This run uses the IHP SG13G2 PDK with a modified .lib file. The gates' delay, capacitance and power values were changed, so the results differ from those of the original IHP SG13G2. The other PDK files (.lef, .gds, wire RC) are unchanged.

==> config.mk <==
export PLATFORM = ihp-sg13g2
export DESIGN_NAME = apple_spawner_flat
export DESIGN_NICKNAME = d
export VERILOG_FILES = /design/src/rtl/apple_spawner_if.sv /design/src/rtl/apple_spawner.sv /design/src/flat_wrapper.sv
export SDC_FILE = /design/constraint.sdc
export NUM_CORES = 1
export LEC_CHECK = 0
export BUFFER_PORTS_ARGS = -buffer_cell sg13g2_buf_2
export CAP_MARGIN = 10
export CORE_MARGIN = 25
export CORE_UTILIZATION = 30
export CTS_CLUSTER_SIZE = 6
export DETAILED_ROUTE_END_ITERATION = 10
export LIB_FILES = /design/modified/sg13g2_stdcell_typ_1p20V_25C.lib
export PLACE_DENSITY = 0.54
export RECOVER_POWER = 100
export SLEW_MARGIN = 30
export SYNTH_ARGS = -nofsm -noshare
export SYNTH_HDL_FRONTEND = slang
export SYNTH_SLANG_ARGS = --single-unit
==> constraint.sdc <==
create_clock -name clk -period 2.72 [get_ports clk]
set_input_delay 0.544 -clock clk [delete_from_list [all_inputs] [get_ports clk]]
set_output_delay 0.544 -clock clk [all_outputs]
set_load 0.01 [all_outputs]
==> src/rtl/apple_spawner_if.sv <==
// Snake-side bus of the apple spawner: body snapshot in, apple/grow/score out.
interface apple_spawner_if #(
  parameter int unsigned SEGMENTS = 10
);
  localparam int unsigned SEG_W = 11;

  logic                        move_pulse;
  logic [SEG_W*SEGMENTS-1:0]   snake_flat;
  logic [3:0]                  snake_len;
  logic [5:0]                  apple_x;
  logic [4:0]                  apple_y;
  logic                        apple_valid;
  logic                        grow;
  logic [7:0]                  score;
  logic                        busy;

  // Movement logic side.
  modport master (
    output move_pulse, snake_flat, snake_len,
    input  apple_x, apple_y, apple_valid, grow, score, busy
  );

  // Apple spawner side.
  modport slave (
    input  move_pulse, snake_flat, snake_len,
    output apple_x, apple_y, apple_valid, grow, score, busy
  );
endinterface

==> src/rtl/apple_spawner.sv <==
// Apple spawner: eat detection, grow strobe, saturating score and LFSR-based
// respawn that rejects off-grid and on-body candidates, falling back to a
// raster sweep after too many rejections.
module apple_spawner #(
  parameter int unsigned GRID_W    = 40,
  parameter int unsigned GRID_H    = 30,
  parameter int unsigned SEGMENTS  = 10,
  parameter logic [15:0] LFSR_SEED = 16'hACE1,
  parameter int unsigned INIT_X    = 30,
  parameter int unsigned INIT_Y    = 10,
  parameter int unsigned MAX_TRIES = 64
) (
  input  logic           clk,
  input  logic           reset_n,
  apple_spawner_if.slave sp
);

  localparam int unsigned X_W    = 6;
  localparam int unsigned Y_W    = 5;
  localparam int unsigned SEG_W  = X_W + Y_W;
  localparam int unsigned IDX_W  = 4;
  localparam int unsigned SLOTS  = 1 << IDX_W;
  localparam int unsigned NSEG   = (SEGMENTS < SLOTS) ? SEGMENTS : SLOTS;
  localparam int unsigned TRY_W  = $clog2(MAX_TRIES + 1);
  localparam int unsigned SCORE_W = 8;
  localparam logic [15:0] LFSR_TAPS = 16'hB400;

  typedef struct packed {
    logic [Y_W-1:0] y;
    logic [X_W-1:0] x;
  } coord_t;

  typedef enum logic [1:0] {
    S_HOLD,
    S_GEN,
    S_SCAN,
    S_COMMIT
  } state_e;

  state_e               state_q,  state_d;
  logic [15:0]          lfsr_q,   lfsr_d;
  logic [TRY_W-1:0]     try_q,    try_d;
  coord_t               sweep_q,  sweep_d;
  coord_t               cand_q,   cand_d;
  logic [IDX_W-1:0]     idx_q,    idx_d;
  logic                 pend_q,   pend_d;
  coord_t               apple_q,  apple_d;
  logic                 valid_q,  valid_d;
  logic                 grow_q,   grow_d;
  logic [SCORE_W-1:0]   score_q,  score_d;
  logic                 busy_q,   busy_d;

  coord_t               seg_a [SLOTS];
  coord_t               seg_cur;
  coord_t               gen_c;
  logic                 sweep_mode;
  logic                 gen_in_range;
  logic [IDX_W-1:0]     last_idx;
  logic [TRY_W-1:0]     try_inc;
  logic [15:0]          lfsr_adv;
  coord_t               sweep_adv;

  // Unpack the body snapshot; unused slots read as zero and are never scanned.
  always_comb begin
    for (int i = 0; i < int'(SLOTS); i++) begin
      seg_a[i] = '0;
    end
    for (int i = 0; i < int'(NSEG); i++) begin
      seg_a[i] = coord_t'(sp.snake_flat[SEG_W*i +: SEG_W]);
    end
  end

  // Helper terms shared by the next-state logic.
  always_comb begin
    seg_cur      = seg_a[idx_q];
    last_idx     = (32'(sp.snake_len) >= NSEG) ? IDX_W'(NSEG - 1) : sp.snake_len;
    try_inc      = (try_q == TRY_W'(MAX_TRIES)) ? try_q : try_q + TRY_W'(1);
    lfsr_adv     = {1'b0, lfsr_q[15:1]} ^ (lfsr_q[0] ? LFSR_TAPS : 16'h0000);
    sweep_mode   = (try_q == TRY_W'(MAX_TRIES));
    gen_c.x      = sweep_mode ? sweep_q.x : lfsr_q[5:0];
    gen_c.y      = sweep_mode ? sweep_q.y : lfsr_q[12:8];
    gen_in_range = (32'(gen_c.x) < GRID_W) && (32'(gen_c.y) < GRID_H);
    sweep_adv    = sweep_q;
    if (sweep_q.x == X_W'(GRID_W - 1)) begin
      sweep_adv.x = '0;
      sweep_adv.y = (sweep_q.y == Y_W'(GRID_H - 1)) ? '0 : sweep_q.y + Y_W'(1);
    end else begin
      sweep_adv.x = sweep_q.x + X_W'(1);
    end
  end

  // Next-state and registered-output logic.
  always_comb begin
    state_d = state_q;
    lfsr_d  = lfsr_adv;
    try_d   = try_q;
    sweep_d = sweep_q;
    cand_d  = cand_q;
    idx_d   = idx_q;
    pend_d  = pend_q;
    apple_d = apple_q;
    valid_d = valid_q;
    grow_d  = 1'b0;
    score_d = score_q;

    case (state_q)
      S_HOLD: begin
        pend_d = 1'b0;
        if ((sp.move_pulse || pend_q) && valid_q && (seg_a[0] == apple_q)) begin
          grow_d  = 1'b1;
          score_d = (score_q == '1) ? score_q : score_q + SCORE_W'(1);
          valid_d = 1'b0;
          try_d   = '0;
          state_d = S_GEN;
        end
      end
      S_GEN: begin
        if (sweep_mode) begin
          sweep_d = sweep_adv;
        end
        if (gen_in_range) begin
          cand_d  = gen_c;
          idx_d   = '0;
          state_d = S_SCAN;
        end else begin
          try_d = try_inc;
        end
      end
      S_SCAN: begin
        if (sp.move_pulse) begin
          idx_d = '0;
        end else if (seg_cur == cand_q) begin
          try_d   = try_inc;
          state_d = S_GEN;
        end else if (idx_q == last_idx) begin
          state_d = S_COMMIT;
        end else begin
          idx_d = idx_q + IDX_W'(1);
        end
      end
      S_COMMIT: begin
        apple_d = cand_q;
        valid_d = 1'b1;
        pend_d  = sp.move_pulse;
        state_d = S_HOLD;
      end
      default: begin
        state_d = S_HOLD;
      end
    endcase

    busy_d = (state_d != S_HOLD);
  end

  // State and output registers.
  always_ff @(posedge clk or negedge reset_n) begin
    if (!reset_n) begin
      state_q <= S_HOLD;
      lfsr_q  <= LFSR_SEED;
      try_q   <= '0;
      sweep_q <= '0;
      cand_q  <= '0;
      idx_q   <= '0;
      pend_q  <= 1'b0;
      apple_q <= coord_t'({Y_W'(INIT_Y), X_W'(INIT_X)});
      valid_q <= 1'b1;
      grow_q  <= 1'b0;
      score_q <= '0;
      busy_q  <= 1'b0;
    end else begin
      state_q <= state_d;
      lfsr_q  <= lfsr_d;
      try_q   <= try_d;
      sweep_q <= sweep_d;
      cand_q  <= cand_d;
      idx_q   <= idx_d;
      pend_q  <= pend_d;
      apple_q <= apple_d;
      valid_q <= valid_d;
      grow_q  <= grow_d;
      score_q <= score_d;
      busy_q  <= busy_d;
    end
  end

  // Drive the bus straight from the registers.
  assign sp.apple_x     = apple_q.x;
  assign sp.apple_y     = apple_q.y;
  assign sp.apple_valid = valid_q;
  assign sp.grow        = grow_q;
  assign sp.score       = score_q;
  assign sp.busy        = busy_q;

endmodule

==> src/flat_wrapper.sv <==
// flat-port wrapper written by rule: the top's interface ports become plain ports
module apple_spawner_flat 
#(
  parameter int unsigned GRID_W    = 40,
  parameter int unsigned GRID_H    = 30,
  parameter int unsigned SEGMENTS  = 10,
  parameter logic [15:0] LFSR_SEED = 16'hACE1,
  parameter int unsigned INIT_X    = 30,
  parameter int unsigned INIT_Y    = 10,
  parameter int unsigned MAX_TRIES = 64
)
  (clk, reset_n, sp_move_pulse, sp_snake_flat, sp_snake_len, sp_apple_x, sp_apple_y, sp_apple_valid, sp_grow, sp_score, sp_busy);
  apple_spawner_if #(.SEGMENTS(SEGMENTS)) sp_i ();
  input  logic clk;
  input  logic reset_n;
  input wire logic [$bits(sp_i.move_pulse)-1:0] sp_move_pulse;
  input wire logic [$bits(sp_i.snake_flat)-1:0] sp_snake_flat;
  input wire logic [$bits(sp_i.snake_len)-1:0] sp_snake_len;
  output wire logic [$bits(sp_i.apple_x)-1:0] sp_apple_x;
  output wire logic [$bits(sp_i.apple_y)-1:0] sp_apple_y;
  output wire logic [$bits(sp_i.apple_valid)-1:0] sp_apple_valid;
  output wire logic [$bits(sp_i.grow)-1:0] sp_grow;
  output wire logic [$bits(sp_i.score)-1:0] sp_score;
  output wire logic [$bits(sp_i.busy)-1:0] sp_busy;
  assign sp_i.move_pulse = sp_move_pulse;
  assign sp_i.snake_flat = sp_snake_flat;
  assign sp_i.snake_len = sp_snake_len;
  assign sp_apple_x = sp_i.apple_x;
  assign sp_apple_y = sp_i.apple_y;
  assign sp_apple_valid = sp_i.apple_valid;
  assign sp_grow = sp_i.grow;
  assign sp_score = sp_i.score;
  assign sp_busy = sp_i.busy;
  apple_spawner #(.GRID_W(GRID_W), .GRID_H(GRID_H), .SEGMENTS(SEGMENTS), .LFSR_SEED(LFSR_SEED), .INIT_X(INIT_X), .INIT_Y(INIT_Y), .MAX_TRIES(MAX_TRIES)) u_core (.clk(clk), .reset_n(reset_n), .sp(sp_i));
endmodule
==> ihp-sg13g2_excerpts/config.mk <==
# From ihp-sg13g2/config.mk (excerpt)
# The design's config.mk overrides what is set with ?=.
export DONT_USE_CELLS += \
sg13g2_lgcp_1 \
sg13g2_sighold \
sg13g2_slgcp_1 \
sg13g2_dfrbp_2
export IO_PLACER_V ?= Metal2
export IO_PLACER_H ?= Metal3
export MIN_ROUTING_LAYER    ?= Metal2
export MAX_ROUTING_LAYER    ?= Metal5
==> ihp-sg13g2_excerpts/tech.lef <==
# From ihp-sg13g2/lef/sg13g2_tech.lef (excerpt)
LAYER Metal2
  TYPE ROUTING ;
  DIRECTION VERTICAL ;
  PITCH 0.48 ;
  WIDTH 0.20 ;
END Metal2
LAYER Metal3
  TYPE ROUTING ;
  DIRECTION HORIZONTAL ;
  PITCH 0.42 ;
  WIDTH 0.20 ;
END Metal3
LAYER Metal4
  TYPE ROUTING ;
  DIRECTION VERTICAL ;
  PITCH 0.48 ;
  WIDTH 0.20 ;
END Metal4
LAYER Metal5
  TYPE ROUTING ;
  DIRECTION HORIZONTAL ;
  PITCH 0.42 ;
  WIDTH 0.20 ;
END Metal5
# From ihp-sg13g2/lef/sg13g2_stdcell.lef (excerpt)
SITE CoreSite
  CLASS CORE ;
  SIZE 0.48 BY 3.78 ;
END CoreSite
==> ihp-sg13g2_excerpts/setRC.tcl <==
# From ihp-sg13g2/setRC.tcl (excerpt)
# Resistance in kohm and capacitance in pF, per um of wire. Final timing uses extracted values instead.
set_layer_rc -layer Metal2 -resistance 2.53519E-03 -capacitance 1.69121E-04
set_layer_rc -layer Metal3 -resistance 1.54329E-03 -capacitance 1.82832E-04
set_layer_rc -layer Metal4 -resistance 6.31424E-04 -capacitance 1.66454E-04
set_layer_rc -layer Metal5 -resistance 6.84051E-04 -capacitance 8.57431E-05
set_wire_rc -signal -resistance 2.07259E-03 -capacitance 1.73072E-04
set_wire_rc -clock -resistance 2.48603E-03 -capacitance 1.44812E-04
==> ihp-sg13g2_excerpts/modified/cells.lib <==
/* Modified .lib (not the original IHP SG13G2 values) */
/* Excerpt of the modified library that the flow read. Cells: for some kinds of gate, the type with
   the most total area after synthesis (run 1). Some cells of the worst setup path after synthesis
   (run 1) are included. Some of that path's arcs have their delay table, with only the index points
   near the path's slews and loads. Where several tables fit an arc's edges, the slowest sets its
   delay; tables that set no delay on this path are left out. The other tables are samples, cut to
   their first index points. Everything else is left out. */
/* /design/modified/sg13g2_stdcell_typ_1p20V_25C.lib (modified) */
library (sg13g2_stdcell_typ_1p20V_25C) {
  delay_model : table_lookup;
  capacitive_load_unit (1,pf);
  leakage_power_unit : "1pW";
  time_unit : "1ns";
  voltage_unit : "1V";
  nom_voltage : 1.2;
  power_lut_template (POWER_7x7ds1) {
    variable_1 : input_transition_time;
    variable_2 : total_output_net_capacitance;
  }
  lu_table_template (TIMING_DELAY_7x7ds1) {
    variable_1 : input_net_transition;
    variable_2 : total_output_net_capacitance;
  }
  power_lut_template (passive_POWER_7x1ds1) {
    variable_1 : input_transition_time;
  }
  cell (sg13g2_a221oi_1) {
    area : 14.5152;
    cell_leakage_power : 276.248;
    pin (Y) {
      direction : "output";
      function : "!((A1*A2)+(B1*B2)+C1)";
    }
    pin (A1) {
      direction : "input";
      capacitance : 0.00296655;
      rise_capacitance : 0.00294125;
      fall_capacitance : 0.00299185;
    }
    pin (A2) {
      direction : "input";
      capacitance : 0.00300247;
      rise_capacitance : 0.00305076;
      fall_capacitance : 0.00295419;
    }
    pin (B1) {
      direction : "input";
      capacitance : 0.00292453;
      rise_capacitance : 0.00291621;
      fall_capacitance : 0.00293285;
    }
    pin (B2) {
      direction : "input";
      capacitance : 0.00302059;
      rise_capacitance : 0.00308525;
      fall_capacitance : 0.00295594;
    }
    pin (C1) {
      direction : "input";
      capacitance : 0.0028559;
      rise_capacitance : 0.00293337;
      fall_capacitance : 0.00277843;
    }
  }
  cell (sg13g2_a22oi_1) {
    area : 10.8486;
    pin (Y) {
      direction : "output";
      function : "!((A1*A2)+(B1*B2))";
      timing () {
        related_pin : "A2";
        timing_sense : negative_unate;
        timing_type : combinational;
        when : "(A1 * B1)";
        cell_rise (TIMING_DELAY_7x7ds1) {
          index_1 ("0.0186, 0.0966");
          index_2 ("0.001, 0.0234, 0.039");
          values ( \
            "0.0816506, 0.255586, 0.374584", \
            "0.121611, 0.300515, 0.420248" \
          );
        }
      }
    }
    pin (A1) {
      direction : "input";
      capacitance : 0.00310361;
      rise_capacitance : 0.00308057;
      fall_capacitance : 0.00312665;
    }
    pin (A2) {
      direction : "input";
      capacitance : 0.00309569;
      rise_capacitance : 0.00314706;
      fall_capacitance : 0.00304433;
    }
    pin (B1) {
      direction : "input";
      capacitance : 0.00303787;
      rise_capacitance : 0.00317505;
      fall_capacitance : 0.0029007;
    }
    pin (B2) {
      direction : "input";
      capacitance : 0.00301539;
      rise_capacitance : 0.00307879;
      fall_capacitance : 0.002952;
    }
  }
  cell (sg13g2_and3_1) {
    area : 12.7008;
    cell_leakage_power : 249.325;
    pin (X) {
      direction : "output";
      function : "(A*B*C)";
      timing () {
        related_pin : "A";
        timing_sense : positive_unate;
        timing_type : combinational;
        cell_rise (TIMING_DELAY_7x7ds1) {
          index_1 ("0.0186, 0.0966");
          index_2 ("0.001, 0.0234");
          values ( \
            "0.104284, 0.191989", \
            "0.141172, 0.229469" \
          );
        }
      }
    }
    pin (A) {
      direction : "input";
      capacitance : 0.00248501;
      rise_capacitance : 0.00247803;
      fall_capacitance : 0.00249197;
    }
    pin (B) {
      direction : "input";
      capacitance : 0.00246412;
      rise_capacitance : 0.0025054;
      fall_capacitance : 0.00242284;
    }
    pin (C) {
      direction : "input";
      capacitance : 0.00247203;
      rise_capacitance : 0.00252508;
      fall_capacitance : 0.00241898;
    }
  }
  cell (sg13g2_buf_4) {
    area : 14.5152;
    pin (X) {
      direction : "output";
      function : "A";
      timing () {
        related_pin : "A";
        timing_sense : positive_unate;
        timing_type : combinational;
        cell_fall (TIMING_DELAY_7x7ds1) {
          index_1 ("0.0186, 0.0966");
          index_2 ("0.001, 0.0936, 0.156");
          values ( \
            "0.0530779, 0.107649, 0.13775", \
            "0.0848683, 0.140297, 0.170531" \
          );
        }
      }
    }
    pin (A) {
      direction : "input";
      capacitance : 0.00325789;
      rise_capacitance : 0.0033961;
      fall_capacitance : 0.0031197;
    }
  }
  cell (sg13g2_buf_8) {
    area : 23.5872;
    cell_leakage_power : 935.132;
    pin (X) {
      direction : "output";
      function : "A";
    }
    pin (A) {
      direction : "input";
      capacitance : 0.00753789;
      rise_capacitance : 0.00766379;
      fall_capacitance : 0.00741199;
    }
  }
  cell (sg13g2_dfrbpq_1) {
    area : 48.9888;
    cell_leakage_power : 1143.56;
    pin (Q) {
      direction : "output";
      function : "IQ";
      timing () {
        related_pin : "CLK";
        timing_sense : non_unate;
        timing_type : rising_edge;
        cell_rise (TIMING_DELAY_7x7ds1) {
          index_1 ("0.0186, 0.0966");
          index_2 ("0.001, 0.0234, 0.039");
          values ( \
            "0.137555, 0.194969, 0.233087", \
            "0.170617, 0.228538, 0.266758" \
          );
        }
      }
    }
    pin (CLK) {
      direction : "input";
      capacitance : 0.00213265;
      rise_capacitance : 0.0022864;
      fall_capacitance : 0.00195328;
      internal_power () {
        rise_power (passive_POWER_7x1ds1) {
          index_1 ("0.0186, 0.0966");
          values ( \
            "0.0110468, 0.0106605" \
          );
        }
      }
    }
    pin (D) {
      direction : "input";
      capacitance : 0.00109311;
      rise_capacitance : 0.00108534;
      fall_capacitance : 0.00110088;
    }
    pin (RESET_B) {
      direction : "input";
      capacitance : 0.00391673;
      rise_capacitance : 0.00392437;
      fall_capacitance : 0.00391035;
    }
    ff (IQ,IQN) {
      clear : "RESET_B'";
      clocked_on : "CLK";
      next_state : "D";
    }
  }
  cell (sg13g2_inv_1) {
    area : 5.4432;
    cell_leakage_power : 92.6147;
    pin (Y) {
      direction : "output";
      function : "!(A)";
      timing () {
        related_pin : "A";
        timing_sense : negative_unate;
        timing_type : combinational;
        cell_rise (TIMING_DELAY_7x7ds1) {
          index_1 ("0.0186, 0.0966, 0.174");
          index_2 ("0.001, 0.0234");
          values ( \
            "0.0160405, 0.0662196", \
            "0.0310701, 0.0993556", \
            "0.0385783, 0.125603" \
          );
        }
      }
    }
    pin (A) {
      direction : "input";
      capacitance : 0.00226529;
      rise_capacitance : 0.00230617;
      fall_capacitance : 0.00222441;
    }
  }
  cell (sg13g2_mux2_1) {
    area : 18.144;
    cell_leakage_power : 440.947;
    pin (X) {
      direction : "output";
      function : "(!S*A0)+(S*A1)";
      timing () {
        related_pin : "A0";
        timing_sense : positive_unate;
        timing_type : combinational;
        cell_fall (TIMING_DELAY_7x7ds1) {
          index_1 ("0.0186, 0.0966");
          index_2 ("0.001, 0.0234, 0.039");
          values ( \
            "0.0903824, 0.159603, 0.194456", \
            "0.119768, 0.190003, 0.22503" \
          );
        }
      }
      internal_power () {
        related_pin : "S";
        rise_power (POWER_7x7ds1) {
          index_1 ("0.0186, 0.0966, 0.174");
          index_2 ("0.001, 0.0234, 0.039");
          values ( \
            "0.00980291, 0.010214, 0.0102437", \
            "0.00970426, 0.0100945, 0.0101575", \
            "0.00967057, 0.00998431, 0.0100508" \
          );
        }
      }
    }
    pin (A0) {
      direction : "input";
      capacitance : 0.00208541;
      rise_capacitance : 0.00211726;
      fall_capacitance : 0.00205356;
    }
    pin (A1) {
      direction : "input";
      capacitance : 0.00216346;
      rise_capacitance : 0.00219518;
      fall_capacitance : 0.00213174;
    }
    pin (S) {
      direction : "input";
      capacitance : 0.00378773;
      rise_capacitance : 0.00382244;
      fall_capacitance : 0.00375302;
    }
  }
  cell (sg13g2_nand2_1) {
    area : 7.2576;
    cell_leakage_power : 142.18;
    pin (Y) {
      direction : "output";
      function : "!(A*B)";
      timing () {
        related_pin : "A";
        timing_sense : negative_unate;
        timing_type : combinational;
        cell_rise (TIMING_DELAY_7x7ds1) {
          index_1 ("0.0186, 0.0966");
          index_2 ("0.001, 0.0234, 0.039");
          values ( \
            "0.0181744, 0.0694882, 0.104077", \
            "0.0349645, 0.10361, 0.139433" \
          );
        }
      }
      internal_power () {
        related_pin : "B";
        rise_power (POWER_7x7ds1) {
          index_1 ("0.0186, 0.0966");
          index_2 ("0.001, 0.0234, 0.039");
          values ( \
            "0.00201406, 0.00216639, 0.00214091", \
            "0.00185655, 0.00202584, 0.0020312" \
          );
        }
      }
    }
    pin (A) {
      direction : "input";
      capacitance : 0.00331882;
      rise_capacitance : 0.00336679;
      fall_capacitance : 0.00327085;
    }
    pin (B) {
      direction : "input";
      capacitance : 0.00342484;
      rise_capacitance : 0.00356043;
      fall_capacitance : 0.00328923;
    }
  }
  cell (sg13g2_nor2_1) {
    area : 7.2576;
    cell_leakage_power : 125.214;
    pin (Y) {
      direction : "output";
      function : "!(A+B)";
      timing () {
        related_pin : "A";
        timing_sense : negative_unate;
        timing_type : combinational;
        cell_rise (TIMING_DELAY_7x7ds1) {
          index_1 ("0.0186, 0.0966, 0.174");
          index_2 ("0.001, 0.0234");
          values ( \
            "0.0457232, 0.18848", \
            "0.0715156, 0.222404", \
            "0.0855301, 0.252004" \
          );
        }
      }
    }
    pin (A) {
      direction : "input";
      capacitance : 0.0031319;
      rise_capacitance : 0.00310255;
      fall_capacitance : 0.00316126;
    }
    pin (B) {
      direction : "input";
      capacitance : 0.00300663;
      rise_capacitance : 0.00308255;
      fall_capacitance : 0.0029307;
    }
  }
  cell (sg13g2_o21ai_1) {
    area : 9.072;
    cell_leakage_power : 203.89;
    pin (Y) {
      direction : "output";
      function : "!((A1+A2)*B1)";
      timing () {
        related_pin : "A1";
        timing_sense : negative_unate;
        timing_type : combinational;
        cell_rise (TIMING_DELAY_7x7ds1) {
          index_1 ("0.0186, 0.0966");
          index_2 ("0.001, 0.0234");
          values ( \
            "0.0868939, 0.290715", \
            "0.123953, 0.332842" \
          );
        }
      }
    }
    pin (A1) {
      direction : "input";
      capacitance : 0.00357384;
      rise_capacitance : 0.00367203;
      fall_capacitance : 0.00347566;
    }
    pin (A2) {
      direction : "input";
      capacitance : 0.00354104;
      rise_capacitance : 0.00373919;
      fall_capacitance : 0.00334288;
    }
    pin (B1) {
      direction : "input";
      capacitance : 0.00340221;
      rise_capacitance : 0.0034976;
      fall_capacitance : 0.00330682;
    }
  }
  cell (sg13g2_or4_1) {
    area : 14.5152;
    cell_leakage_power : 333.853;
    pin (X) {
      direction : "output";
      function : "(A+B+C+D)";
      timing () {
        related_pin : "D";
        timing_sense : positive_unate;
        timing_type : combinational;
        cell_fall (TIMING_DELAY_7x7ds1) {
          index_1 ("0.0186, 0.0966, 0.174");
          index_2 ("0.001, 0.0234");
          values ( \
            "0.147753, 0.238811", \
            "0.174905, 0.266335", \
            "0.200075, 0.291924" \
          );
        }
      }
    }
    pin (A) {
      direction : "input";
      capacitance : 0.00201852;
      rise_capacitance : 0.0020288;
      fall_capacitance : 0.00200825;
    }
    pin (B) {
      direction : "input";
      capacitance : 0.00194778;
      rise_capacitance : 0.00197516;
      fall_capacitance : 0.00192041;
    }
    pin (C) {
      direction : "input";
      capacitance : 0.00192222;
      rise_capacitance : 0.00196199;
      fall_capacitance : 0.00188247;
    }
    pin (D) {
      direction : "input";
      capacitance : 0.00185819;
      rise_capacitance : 0.00193952;
      fall_capacitance : 0.00177685;
    }
  }
  cell (sg13g2_xnor2_1) {
    area : 14.5152;
    cell_leakage_power : 510.29;
    pin (Y) {
      direction : "output";
      function : "!(A^B)";
      timing () {
        related_pin : "B";
        timing_sense : non_unate;
        timing_type : combinational;
        cell_fall (TIMING_DELAY_7x7ds1) {
          index_1 ("0.0966, 0.174");
          index_2 ("0.001, 0.0234");
          values ( \
            "0.0682059, 0.175303", \
            "0.0841561, 0.206729" \
          );
        }
      }
    }
    pin (A) {
      direction : "input";
      capacitance : 0.00489096;
      rise_capacitance : 0.00491983;
      fall_capacitance : 0.00486208;
    }
    pin (B) {
      direction : "input";
      capacitance : 0.00442683;
      rise_capacitance : 0.00444536;
      fall_capacitance : 0.0044083;
    }
  }
}
The following results are with the modified .lib, not the original.
After elaboration in Yosys (flattened, before gate mapping)
Index checks and enable logic that the tools add are counted.

storage, ports and cells
  register bits after elaboration = 74
  input bits = 117
  output and inout bits = 22
  word-level logic and storage cells = 91

cells by class
  $add $sub $neg = 5
  magnitude comparators = 4
  eq/ne operators = 17
  multiplexer cells = 31
  bitwise operators = 3
  reductions and logical operators = 16

operators with widths
  operator                                                         number
  11-bit binary-select mux with 4-bit select                       1
  7-bit 2-to-1 mux                                                 5
  11-bit == test                                                   2
  11-bit 2-to-1 mux                                                2
  7-bit one-hot mux with 3 select lines                            1
  4-bit 2-to-1 mux                                                 5
  16-bit 2-to-1 mux                                                1
  15-bit by 16-bit XOR with 16-bit output                          1
  6-bit 2-to-1 mux                                                 2
  2-bit 2-to-1 mux                                                 5
  5-bit 2-to-1 mux                                                 2
  8-bit by 1-bit adder with 8-bit output, second input constant    1
  8-bit == test, second input constant                             1
  2-bit one-hot mux with 4 select lines                            1
  4-bit one-hot mux with 2 select lines                            1
  7-bit by 1-bit adder with 7-bit output, second input constant    1
  7-bit == test, second input constant                             1
  6-bit by 1-bit adder with 6-bit output, second input constant    1
  6-bit == test, second input constant                             1
  6-bit < comparator, second input constant                        1
  2-bit by 1-bit != test with 1-bit output, second input constant  3
  3-bit != test, second input constant                             2
  2-bit AND reduction                                              3
  3-bit AND reduction                                              2
  21 further kinds                                                 30

Depth between registers and ports, before layout
Gate-level depths: netlist (run 1).

  depth in word-level cells = 9
  depth in mapped cells = 14
  gate-level depth less buffers = 9

Worst setup path before layout (run 1)
No wires, ideal clock.

  path kind = in2reg
  start point = in sp_snake_flat[32]
  end point = reg u_core.try_q[5]
  setup time = 109 ps
  arrival = 1968 ps
  required time = 2611 ps
  setup slack = 643 ps
  stages on the path = 11
  path buffers = 2
  cells stage by stage = mux2_1 -> mux4_1 -> a22oi_1 -> xnor2_1 -> or4_1 -> or4_1 -> buf_4 -> o21ai_1 -> buf_4 -> a221oi_1 -> or4_1

on the way
  cells in the longest elaborated chain, start to end = 6

RTL lines
  what                                                       RTL line              RTL
  start, declared                                            flat_wrapper.sv:17    input wire logic [$bits(sp_i.snake_flat)-1:0] sp_snake_flat;
  11-bit binary-select mux with 4-bit select                 apple_spawner.sv:75   seg_cur = seg_a[idx_q];
  11-bit 2-to-1 mux (implied by the code) (2 in a row)       apple_spawner.sv:75
  11-bit == test                                             apple_spawner.sv:132  end else if (seg_cur == cand_q) begin
  2-bit by 1-bit != test with 1-bit output (no source line)  n/a
  5-bit AND reduction (no source line)                       n/a
  end signal, assigned                                       apple_spawner.sv:173  try_q <= try_d;
  end, declared                                              apple_spawner.sv:42   logic [TRY_W-1:0] try_q, try_d;

No other way between the ends. The select of a mux whose other input is x is not followed.
A chain may end at the register's enable or synchronous reset.

Worst setup path after layout (run 1)
  start point = reg u_core.idx_q[1]
  end point = reg u_core.try_q[5]

on the way
  cells in the longest elaborated chain, start to end = 7

RTL lines
  what                                                       RTL line              RTL
  start, declared                                            apple_spawner.sv:45   logic [IDX_W-1:0] idx_q, idx_d;
  start signal, assigned                                     apple_spawner.sv:176  idx_q <= idx_d;
  4-bit inverter with 5-bit output (implied by the code)     apple_spawner.sv:75
  11-bit binary-select mux with 4-bit select                 apple_spawner.sv:75
  11-bit 2-to-1 mux (implied by the code) (2 in a row)       apple_spawner.sv:75
  11-bit == test                                             apple_spawner.sv:132
  2-bit by 1-bit != test with 1-bit output (no source line)  n/a
  5-bit AND reduction (no source line)                       n/a

No other way between the ends. The select of a mux whose other input is x is not followed.

Cells and area after synthesis (run 1), for the excerpt's cell types
instances and area
  cell type                      number  area (µm²)
  dfrbpq_1                       74      3625.2
  mux2_1                         58      1052.4
  nand2_1                        56      406.4
  xnor2_1                        21      304.8
  o21ai_1                        33      299.4
  buf_8                          8       188.7
  nor2_1                         25      181.4
  a221oi_1                       12      174.2
  inv_1                          31      168.7
  buf_4                          8       116.1
  or4_1                          8       116.1
  a22oi_1                        10      108.5
  and3_1                         8       101.6
  types not in the excerpt (22)  189     2186.4
  total                          541     9029.9

Slew, load and delay along the worst setup path after synthesis (run 1)
No wires, ideal clock.

launch
  path kind = in2reg
  input arrival = 0.5440 ns

arcs
  cell type  arc    edge in and out  input transition (ns)  fanout  output load (pF)  cell delay (ns)
  mux2_1     A0->X  fall->fall       0.0000                 1       0.0021            0.0868
  mux4_1     A3->X  fall->fall       0.0300                 1       0.0030            0.1706
  a22oi_1    A2->Y  fall->rise       0.0360                 1       0.0044            0.1175
  xnor2_1    B->Y   rise->fall       0.1051                 1       0.0020            0.0749
  or4_1      A->X   fall->fall       0.0360                 1       0.0018            0.2049
  or4_1      D->X   fall->fall       0.0402                 1       0.0031            0.1639
  buf_4      A->X   fall->fall       0.0446                 10      0.0334            0.0829
  o21ai_1    A1->Y  fall->rise       0.0345                 1       0.0034            0.1164
  buf_4      A->X   rise->rise       0.0956                 7       0.0204            0.1089
  a221oi_1   B1->Y  rise->fall       0.0343                 1       0.0020            0.0750
  or4_1      A->X   fall->fall       0.0931                 1       0.0011            0.2223

end of the path
  arrival = 1.9681 ns
  required time = 2.6107 ns
  setup slack = 0.6426 ns

The following results are with the modified .lib, not the original.
==> impl_metrics.ini, run 1 <==
[run_status]
outcome = finished with violations
violated_checks = max-fanout violations

[detailed_routing]
post_drt_via_cell_ratio = 6.33
wirelength_um = 22400
drcViolationCount = 0
ant_nets = 0
route.vias.total = 4451
post_drt_wl_per_cell_um = 31.8
drt_initial_violations = 306
firstDrtPassIters = 4

[setup_path]
critical_path_class = register to register
critical_path_required_ns = 2.84
number_of_cells_traversed_by_the_worst_register_to_register_path = 11
cpPeakStageDelay_ns = 0.25
crit_start = u_core.idx_q[1]$_DFFE_PN0P_
count_of_cell_instances_traversed_by_the_critical_path = 11
critical_path.n_buffers_inverters = 3
critical_path.slowest_cell = sg13g2_dfrbpq_1
path_delay_family = simple AND/OR/NAND/NOR gates
setup.worst_path.end_class = register
regToRegStartpoint = u_core.idx_q[1]$_DFFE_PN0P_
critical_path.max_fanout = 8
worst-endpoint-arrival_ns = 2.44
crit_path_cell_trace = buf_1 -> buf_1 -> mux2_1 -> mux4_1 -> and3_1 -> or4_1 -> or4_1 -> o21ai_1 -> buf_1 -> a221oi_1 -> or4_1
crit_path_start_kind = register

[place]
buffer_ports.inserted = 138
place_hpwl_um = 18600
dp_slack_ns = 0.365
place_congestion = 0.614

[power_and_ir_drop]
p_seq_share_pct = 39.2
p_sw_mw = 1.06
power.clock.fraction_pct = 30.8
total_power_mw = 4.66
switching_share_pct = 22.7
cellPowerDensity_nw_per_um2 = 432
power.share.combinational_pct = 30.0
power.ir.vdd_worst_mv = 5.44
p_int_mw = 3.60
p_leak_nw = 3010

[sta]
rsz0062_at_grt = no
totalNegativeSetupSlack_ns = 0
period_needed_ns = 2.31
timing.final.max_slew_violations = 0
skew_ns = 0.00900
slew-limit-headroom_pct = 85.7
final_min_period_over_clock_period_pct = 85.1
worst_pin_slew_ns = 0.358
postLayoutSetupSlackWorst_ns = 0.407
finalHoldViolCount = 0
f_max_mhz = 432
fanout_violations = 1
whs_ns = 0.173
timing.final.setup_violations = 0

[cts]
cts_tree = done
clock_sinks = 74
cts.root.buffer_cell = sg13g2_buf_8
post_cts_resized = 0
cts_post_setup_buffers_inserted = 0
clk_pin_slew_worst_paths_ns = 0.02
cts_htree_levels = 4
post_cts_hold_buffer_count = 0
cts_buffers = 17
clkLatencyLatePin_ns = 0.23
max-clock-path-buffers = 2

[global_routing]
first_pass_grt_wire_length_um = 33600
maximum_number_of_pins_on_one_net_before_global_route_repair = 17
gr-total-overflow = 0
via_count_of_the_first_global_routing_pass = 4670
initial_antenna_violation_count = 0
grt_usage_pct = 5.93

[cells_and_area]
fraction_of_layout_cells_with_a_size_suffix_above_1_pct = 19.9
antennaDiodeCount = 0
area_delta_synth_final_pct = 19.4
final_nets = 816
utilization_pct = 36.7

[flow_run]
drv.max_cap_violation_count = 0

[hold_path]
worstHoldPathCells = 0
timing.hold.worst.start = u_core.lfsr_q[7]$_DFF_PN1_
min-delay-path-class = register to register

[floorplanning]
core.rowCount = 45
fp.dieH_um = 223
start_util_pct = 30.7
core_region_area_um2 = 29400
design.die.area_um2 = 50000
boundaryPins = 139
die_w_um = 223
n_tap_cell = 0

[synth]
netlist_instances = 541
synth-seq-cells = 74
avgSynthCellArea_um2 = 16.7
synth_top_flop_cell = sg13g2_dfrbpq_1
sequential_share_of_the_synthesized_area_pct = 40.1
synth_cell_types = 35
yosysWarningCount = 1
synth_fp_nets = 658
post_synth_instance_area_um2 = 9030
## cells in the final DEF (no fill, tap or decap), types with 19 or more instances in the layout
| cell | count |
|---|---|
| sg13g2_buf_2 | 117 |
| sg13g2_dfrbpq_1 | 74 |
| sg13g2_buf_1 | 66 |
| sg13g2_mux2_1 | 58 |
| sg13g2_nand2_1 | 56 |
| sg13g2_inv_1 | 37 |
| sg13g2_o21ai_1 | 33 |
| sg13g2_nor2_1 | 25 |
| sg13g2_nand3_1 | 23 |
| sg13g2_xnor2_1 | 21 |
| sg13g2_a21oi_1 | 19 |
## worst reg2reg max path, stage by stage, from the launching register on
cell	delay [ns]
sg13g2_dfrbpq_1	0.25
sg13g2_buf_1	0.21
sg13g2_buf_1	0.17
sg13g2_mux2_1	0.17
sg13g2_mux4_1	0.19
sg13g2_and3_1	0.10
sg13g2_or4_1	0.21
sg13g2_or4_1	0.25
sg13g2_o21ai_1	0.15
sg13g2_buf_1	0.15
sg13g2_a221oi_1	0.12
sg13g2_or4_1	0.23
## path summary, 6_finish.rpt
check,slack (ns),endpoint
worst max-delay path,0.41,u_core.try_q[5]$_DFFE_PN0P_
worst min-delay path,0.17,u_core.lfsr_q[6]$_DFF_PN1_
worst max register to register,0.41,u_core.try_q[5]$_DFFE_PN0P_
worst min register to register,0.17,u_core.lfsr_q[6]$_DFF_PN1_
max in group asynchronous,1.68,u_core.lfsr_q[5]$_DFF_PN1_
min in group asynchronous,0.50,u_core.sp.score[7]$_DFFE_PN0P_
## final cells by class
class                   instances  area [um2]
inverters                      32         176
flip-flops and latches         74        3630
clock inverters                 6        32.7
repair buffers                183        1540
fillers                      1871       18600
multi-input cells             391        4660
clock buffers                  17         749
## stage by stage
stage / area, um2 / instances
2_1_floorplan: 9030 / 541
6_report: 10800 / 703
3_3_place_gp: 10100 / 680
3_5_place_dp: 10100 / 680
5_1_grt: 10800 / 703
4_1_cts: 10800 / 703
## registers in the layout (all words and copies together), names as in the netlist
| name | count |
|---|---|
| u_core.lfsr_q | 16 |
| u_core.try_q | 7 |
| u_core.sp.apple_valid | 1 |
| u_core.sp.apple_y | 5 |
| u_core.cand_q | 11 |
| u_core.sp.apple_x | 6 |
| u_core.idx_q | 4 |
| u_core.state_q | 2 |
| u_core.sp.grow | 1 |
| u_core.sp.score | 8 |
| u_core.sp.busy | 1 |
| u_core.sweep_q | 11 |
| u_core.pend_q | 1 |
## per-layer routing
layer / GRT usage [%] / wire length (um) / vias to the layer above
Metal4: 0.207 / 524 / 0
Metal3: 10.2 / 11000 / 70
Metal5: 0 / 0 / -
Metal1: - / - / 2287
Metal2: 13.7 / 10800 / 2094
## Yosys cell counts, types with 7 or more instances
cell type | n | area share, %
sg13g2_dfrbpq_1 | 74 | 40
sg13g2_mux2_1 | 58 | 12
sg13g2_nand2_1 | 56 | 4.5
sg13g2_o21ai_1 | 33 | 3.3
sg13g2_inv_1 | 31 | 1.9
sg13g2_nor2_1 | 25 | 2.0
sg13g2_nand3_1 | 23 | 2.3
sg13g2_buf_1 | 21 | 1.7
sg13g2_xnor2_1 | 21 | 3.4
sg13g2_a21oi_1 | 19 | 1.9
sg13g2_nor3_1 | 18 | 1.8
sg13g2_nand2b_1 | 17 | 1.7
sg13g2_nor2b_1 | 15 | 1.5
sg13g2_nand4_1 | 14 | 1.7
sg13g2_a221oi_1 | 12 | 1.9
sg13g2_xor2_1 | 11 | 1.8
sg13g2_a22oi_1 | 10 | 1.2
sg13g2_mux4_1 | 10 | 4.2
sg13g2_and2_1 | 9 | 0.90
sg13g2_and3_1 | 8 | 1.1
sg13g2_buf_4 | 8 | 1.3
sg13g2_buf_8 | 8 | 2.1
sg13g2_or4_1 | 8 | 1.3
sg13g2_nor4_1 | 7 | 0.84
## logic make-up (layout without fill, tap and decap cells)
kind of cell	count (synthesis)	count (layout)	share of synthesized area (%)
flip-flops	74	74	40.1
AND/OR/NAND/NOR	212	212	21.7
AO/OA/AOI/OAI	79	79	9.06
multiplexers	68	68	15.9
XOR/XNOR	32	32	5.14
buffers and inverters	76	238	8.12
## power by group through the flow
stage / sequential (mW) / clock, mW / combinational, mW
6_report: 1.83 / 1.43 / 1.40
5_1_grt: 1.85 / 1.51 / 1.52
4_1_cts: 1.84 / 1.45 / 1.43
3_5_place_dp: 1.85 / 0 / 1.42
3_3_place_gp: 1.84 / 0 / 1.40
2_1_floorplan: 1.79 / 0 / 1.17
Note: power is estimated with default switching activity, not from simulation.
==> run 2, diff against run 1 <==
--- a/config.mk
+++ b/config.mk
@@ -8,11 +8,11 @@
 export BUFFER_PORTS_ARGS = -buffer_cell sg13g2_buf_2
 export CAP_MARGIN = 10
 export CORE_MARGIN = 25
-export CORE_UTILIZATION = 30
+export CORE_UTILIZATION = 45
 export CTS_CLUSTER_SIZE = 6
 export DETAILED_ROUTE_END_ITERATION = 10
 export LIB_FILES = /design/modified/sg13g2_stdcell_typ_1p20V_25C.lib
-export PLACE_DENSITY = 0.54
+export PLACE_DENSITY = 0.74
 export RECOVER_POWER = 100
 export SLEW_MARGIN = 30
 export SYNTH_ARGS = -nofsm -noshare
The following results are with the modified .lib, not the original.
==> run 2 against run 1 <==
The run still ends with max-fanout violations unresolved. Total power shrank 0.23%. Final area grew 0.22%. Worst setup slack lost 0.15 ns. Flip-flop and latch count is the same. Non-clock buffer count grew 4. Sequential share of layout area shrank 0.073 points. Worst hold slack lost 0.0039 ns. Highest routed layer unchanged. Core utilization grew 18 points.
==> impl_metrics.ini, run 2 (synthesis gave the netlist of run 1 again) <==
[cts]
clkLatencyLatePin_ns = 0.23
cts.root.buffer_cell = sg13g2_buf_8
clock_sinks = 74
cts_htree_levels = 4
clk_pin_slew_worst_paths_ns = 0.02
cts_buffers = 17
cts_tree = done
max-clock-path-buffers = 2

[setup_path]
critical_path_class = register to register
setup.worst_path.end_class = register
crit-reg2reg-capture = u_core.try_q[2]$_DFFE_PN0P_
crit_top_cell = sg13g2_buf_1
crit_path_start_kind = register
critical_path_required_ns = 2.84
timing.reg2reg.setup_slack_ns = 0.26
worst-endpoint-arrival_ns = 2.58
cpPeakStageDelay_ns = 0.32
path_delay_family = simple AND/OR/NAND/NOR gates
crit_path_cell_trace = buf_1 -> buf_1 -> mux2_1 -> nor2b_1 -> nor4_1 -> nor4_2 -> nand4_1 -> or4_1 -> buf_1 -> o21ai_1 -> and3_1 -> or3_1
regToRegStartpoint = u_core.idx_q[2]$_DFFE_PN0P_
critical_path.max_fanout = 8
critical_path.slowest_cell = sg13g2_or4_1
number_of_cells_traversed_by_the_worst_register_to_register_path = 12
critical_path.n_buffers_inverters = 3

[floorplanning]
boundaryPins = 139
n_tap_cell = 0
core_region_area_um2 = 19700
start_util_pct = 45.8
design.die.area_um2 = 36700
core.rowCount = 37
fp.dieH_um = 192
die_w_um = 192

[detailed_routing]
drcViolationCount = 0
ant_nets = 0
drt_initial_violations = 268
firstDrtPassIters = 4
post_drt_via_cell_ratio = 6.40
wirelength_um = 21000
post_drt_wl_per_cell_um = 29.7
route.vias.total = 4527

[global_routing]
initial_antenna_violation_count = 0
metal2_usage_pct = 18.5
grt_busiest_layer = Metal2
grt_use_metal4_pct = 0.159
via_count_of_the_first_global_routing_pass = 4593
maximum_number_of_pins_on_one_net_before_global_route_repair = 17
gr-total-overflow = 0
grt_usage_pct = 7.54
groute.layer.metal3.usage_pct = 12.2
first_pass_grt_wire_length_um = 31600

[sta]
timing.final.max_slew_violations = 0
period_needed_ns = 2.46
rsz0062_at_grt = no
slew-limit-headroom_pct = 85.1
postLayoutSetupSlackWorst_ns = 0.259
worst_pin_slew_ns = 0.374
f_max_mhz = 406
skew_ns = 0.00484
timing.final.setup_violations = 0
totalNegativeSetupSlack_ns = 0
fanout_violations = 1
final_min_period_over_clock_period_pct = 90.5
finalHoldViolCount = 0

[cells_and_area]
largest_reg_flops = 16
multi_input_area_um2 = 4660
largest-register = u_core.lfsr_q
final_nets = 820
fillerInstances = 1089
antennaDiodeCount = 0
ff_latch_area_um2 = 3630
layout.cell_area.non_filler_um2 = 10800
layout_common_cells = 114 x sg13g2_buf_2, 74 x sg13g2_dfrbpq_1, 73 x sg13g2_buf_1, 58 x sg13g2_mux2_1, 56 x sg13g2_nand2_1
layout_commonest_cell = sg13g2_buf_2
fraction_of_layout_cells_with_a_size_suffix_above_1_pct = 19.4
area_delta_synth_final_pct = 19.7
largest_registers_ranked_by_flip_flop_count = u_core.lfsr_q x16, u_core.cand_q x11, u_core.sweep_q x11
utilization_pct = 54.8

[power_and_ir_drop]
p_leak_nw = 1490
total_power_mw = 4.65
power.ir.vdd_worst_mv = 5.87
cellPowerDensity_nw_per_um2 = 430

[hold_path]
timing.hold.worst.start = u_core.lfsr_q[7]$_DFF_PN1_
worstHoldPathCells = 0
hold_critical_path_endpoint = u_core.lfsr_q[6]$_DFF_PN1_
min-delay-path-class = register to register

[flow_run]
drv.max_cap_violation_count = 0

[run_status]
outcome = finished with violations
violated_checks = max-fanout violations

[place]
place_congestion = 0.625
place_hpwl_um = 17400
dp_slack_ns = 0.154
post_dp_cell_area_um2 = 10100
buffer_ports.inserted = 138
## run 2: cell types whose count changed in the layout (fill, tap and decap cells not counted)
cell / change
sg13g2_buf_1: +7
sg13g2_buf_2: -3
## run 2: cell type report
class	count	share of cell area (%)
Sequential cell	74	33.5
Timing Repair Buffer	187	14.5
Clock buffer	17	6.93
Inverter	32	1.63
Multi-Input combinational cell	391	43.1
Clock inverter	6	0.302
## run 2: worst reg2reg max path, stage by stage, from the launching register on
cell and delay (ns):
sg13g2_dfrbpq_1 0.26, sg13g2_buf_1 0.19, sg13g2_buf_1 0.17, sg13g2_mux2_1 0.19
sg13g2_nor2b_1 0.12, sg13g2_nor4_1 0.10, sg13g2_nor4_2 0.22, sg13g2_nand4_1 0.13
sg13g2_or4_1 0.32, sg13g2_buf_1 0.15, sg13g2_o21ai_1 0.23, sg13g2_and3_1 0.20
sg13g2_or3_1 0.08
## run 2: power breakdown
group	switching [mW]	internal (mW)
Combinational	0.621	0.785
Clock	0.313	1.11
Sequential	0.116	1.70
## run 2: metal layers
metal   wire length [um]  part of all wire [%]
Metal4               878                   4.2
Metal2             10200                    49
Metal3              9870                    47
Metal5                 0                     0
## run 2: worst max-delay path by stage
stage | from | end | cells after the start
after global routing | u_core.idx_q[2]$_DFFE_PN0P_ | u_core.try_q[2]$_DFFE_PN0P_ | 12
after floorplan | sp_snake_flat[32] | u_core.try_q[5]$_DFFE_PN0P_ | 11
after CTS | u_core.idx_q[2]$_DFFE_PN0P_ | u_core.try_q[5]$_DFFE_PN0P_ | 11
final | u_core.idx_q[2]$_DFFE_PN0P_ | u_core.try_q[2]$_DFFE_PN0P_ | 12
after detailed placement | u_core.idx_q[2]$_DFFE_PN0P_ | u_core.try_q[3]$_DFFE_PN0P_ | 11
after global placement | sp_snake_flat[10] | u_core.try_q[5]$_DFFE_PN0P_ | 10
## run 2: through the flow
stage	instances	hold WS [ns]
after global placement	682	0.163
after floorplan	541	0.160
final	707	0.169
after detailed placement	682	0.167
after global routing	707	0.175
after CTS	705	0.162
## run 2: timing repair
| action | in CTS | in global routing |
|---|---|---|
| setup buffers | 0 | 2 |
| hold endpoints to repair | 0 | 0 |
| hold buffers | 0 | 0 |
| endpoints found under the setup margin | 0 | 4 |
| resized for setup | 0 | 0 |
==> run 3, diff against run 2 <==
--- a/config.mk
+++ b/config.mk
@@ -13,7 +13,7 @@
 export DETAILED_ROUTE_END_ITERATION = 10
 export LIB_FILES = /design/modified/sg13g2_stdcell_typ_1p20V_25C.lib
 export PLACE_DENSITY = 0.74
-export RECOVER_POWER = 100
+export RECOVER_POWER = 50
 export SLEW_MARGIN = 30
 export SYNTH_ARGS = -nofsm -noshare
 export SYNTH_HDL_FRONTEND = slang
The following results are with the modified .lib, not the original.
==> run 3 against run 2 <==
The flow still finishes with violations (max-fanout violations). Worst setup slack better by 0.088 ns. Flip-flop and latch count did not move. Die area unchanged. Clock-buffer cell count did not move. Clock skew barely moved. Non-clock buffer count stayed put. Via count down 0.55%. Worst hold slack barely moved. Core utilization rose by 0.20 points. First-iteration DRC count down 15%. Combinational power is essentially flat. Register-to-register slack improved by 0.09 ns. Highest routed layer is now Metal5.
==> impl_metrics.ini, run 3 (synthesis gave the netlist of run 1 again) <==
[run_status]
outcome = finished with violations
violated_checks = max-fanout violations

[cells_and_area]
final_nets = 820
largest_registers_ranked_by_flip_flop_count = u_core.lfsr_q x16, u_core.cand_q x11, u_core.sweep_q x11
fillerInstances = 1086
layout.cell_area.non_filler_um2 = 10800
largest-register = u_core.lfsr_q
layout_commonest_cell = sg13g2_buf_2
area_delta_synth_final_pct = 20.1
largest_reg_flops = 16
antennaDiodeCount = 0
utilization_pct = 55.0
final_cell_count_no_fill = 707
layout_common_cells = 130 x sg13g2_buf_2, 74 x sg13g2_dfrbpq_1, 58 x sg13g2_mux2_1, 57 x sg13g2_buf_1, 56 x sg13g2_nand2_1
fraction_of_layout_cells_with_a_size_suffix_above_1_pct = 21.8

[sta]
slew-limit-headroom_pct = 85.2
whs_ns = 0.169
rsz0062_at_grt = no
totalNegativeSetupSlack_ns = 0
period_needed_ns = 2.37
finalHoldViolCount = 0
fanout_violations = 1
timing.final.setup_violations = 0
f_max_mhz = 422
final_min_period_over_clock_period_pct = 87.2
worst_pin_slew_ns = 0.370
postLayoutSetupSlackWorst_ns = 0.348
skew_ns = 0.00496
timing.final.max_slew_violations = 0

[global_routing]
maximum_number_of_pins_on_one_net_before_global_route_repair = 17
first_pass_grt_wire_length_um = 31600
via_count_of_the_first_global_routing_pass = 4593
gr-total-overflow = 0
grt_usage_pct = 7.54
initial_antenna_violation_count = 0

[cts]
cts_buffers = 17
post_cts_hold_buffer_count = 0
cts_tree = done
max-clock-path-buffers = 2
clk_pin_slew_worst_paths_ns = 0.02
cts_htree_levels = 4
cts_post_setup_buffers_inserted = 0
post_cts_resized = 0
clkLatencyLatePin_ns = 0.23
clock_sinks = 74
cts.root.buffer_cell = sg13g2_buf_8

[floorplanning]
design.die.area_um2 = 36700
fp.dieH_um = 192
n_tap_cell = 0
core.rowCount = 37
core_region_area_um2 = 19700
die_w_um = 192
boundaryPins = 139
start_util_pct = 45.8

[place]
post_dp_cell_area_um2 = 10100
place_hpwl_um = 17400
placed_cells_incl_taps = 682
buffer_ports.inserted = 138
place_congestion = 0.625
dp_slack_ns = 0.154

[setup_path]
critical_path_class = register to register
critical_path_required_ns = 2.84
worst-endpoint-arrival_ns = 2.50
setup.worst_path.end_class = register
critical_path.max_fanout = 8
crit_path_start_kind = register

[detailed_routing]
post_drt_wl_per_cell_um = 29.6
firstDrtPassIters = 4
drt_initial_violations = 228
ant_nets = 0
route.vias.total = 4502
drcViolationCount = 0
post_drt_via_cell_ratio = 6.37
wirelength_um = 20900

[flow_run]
drv.max_cap_violation_count = 0

[hold_path]
min-delay-path-class = register to register

[power_and_ir_drop]
p_leak_nw = 1480
total_power_mw = 4.67
power.ir.vdd_worst_mv = 7.22
cellPowerDensity_nw_per_um2 = 430
run 3: cell types whose count changed in the layout (fill, tap and decap cells not counted):
cell	previous run	this run
sg13g2_nor4_1	8	7
sg13g2_nor4_2	2	3
sg13g2_buf_2	114	130
sg13g2_buf_1	73	57
run 3: path summary, 6_finish.rpt:
kind | startpoint | end | slack, ns | depth (start not counted)
max in group asynchronous | reset_n | u_core.sp.apple_y[4]$_DFFE_PN0P_ | 1.56 | 5
worst max-delay path | u_core.idx_q[2]$_DFFE_PN0P_ | u_core.try_q[2]$_DFFE_PN0P_ | 0.35 | 12
min in group asynchronous | reset_n | u_core.sp.score[4]$_DFFE_PN0P_ | 0.52 | 1
worst max register to register | u_core.idx_q[2]$_DFFE_PN0P_ | u_core.try_q[2]$_DFFE_PN0P_ | 0.35 | 12
worst min register to register | u_core.lfsr_q[7]$_DFF_PN1_ | u_core.lfsr_q[6]$_DFF_PN1_ | 0.17 | 0
worst min-delay path | u_core.lfsr_q[7]$_DFF_PN1_ | u_core.lfsr_q[6]$_DFF_PN1_ | 0.17 | 0
run 3: layer usage:
layer	GRT usage, %	routed length, um
Metal5	0	20
Metal4	0.159	840
Metal3	12.2	9840
Metal2	18.5	10200
run 3: worst max-delay path, cell delays in order, from the launching register on:
cell and delay, ns:
sg13g2_dfrbpq_1 0.26, sg13g2_buf_2 0.16, sg13g2_buf_1 0.15, sg13g2_mux2_1 0.19, sg13g2_nor2b_1 0.11, sg13g2_nor4_1 0.09, sg13g2_nor4_2 0.20, sg13g2_nand4_1 0.12
sg13g2_or4_1 0.32, sg13g2_buf_1 0.15, sg13g2_o21ai_1 0.23, sg13g2_and3_1 0.20, sg13g2_or3_1 0.09
run 3: area by class of cell:
class	count	area [um2]	area share [%]
clock buffer	17	749	6.91
clock inverter	6	32.7	0.301
inverter	32	176	1.62
multi-input combinational	391	4670	43.1
sequential	74	3630	33.4
timing repair buffer	187	1590	14.7
run 3: where the power goes:
part | switching, mW | internal, mW | total, mW
clock network | 0.315 | 1.11 | 1.43
logic | 0.618 | 0.800 | 1.42
registers | 0.119 | 1.70 | 1.82
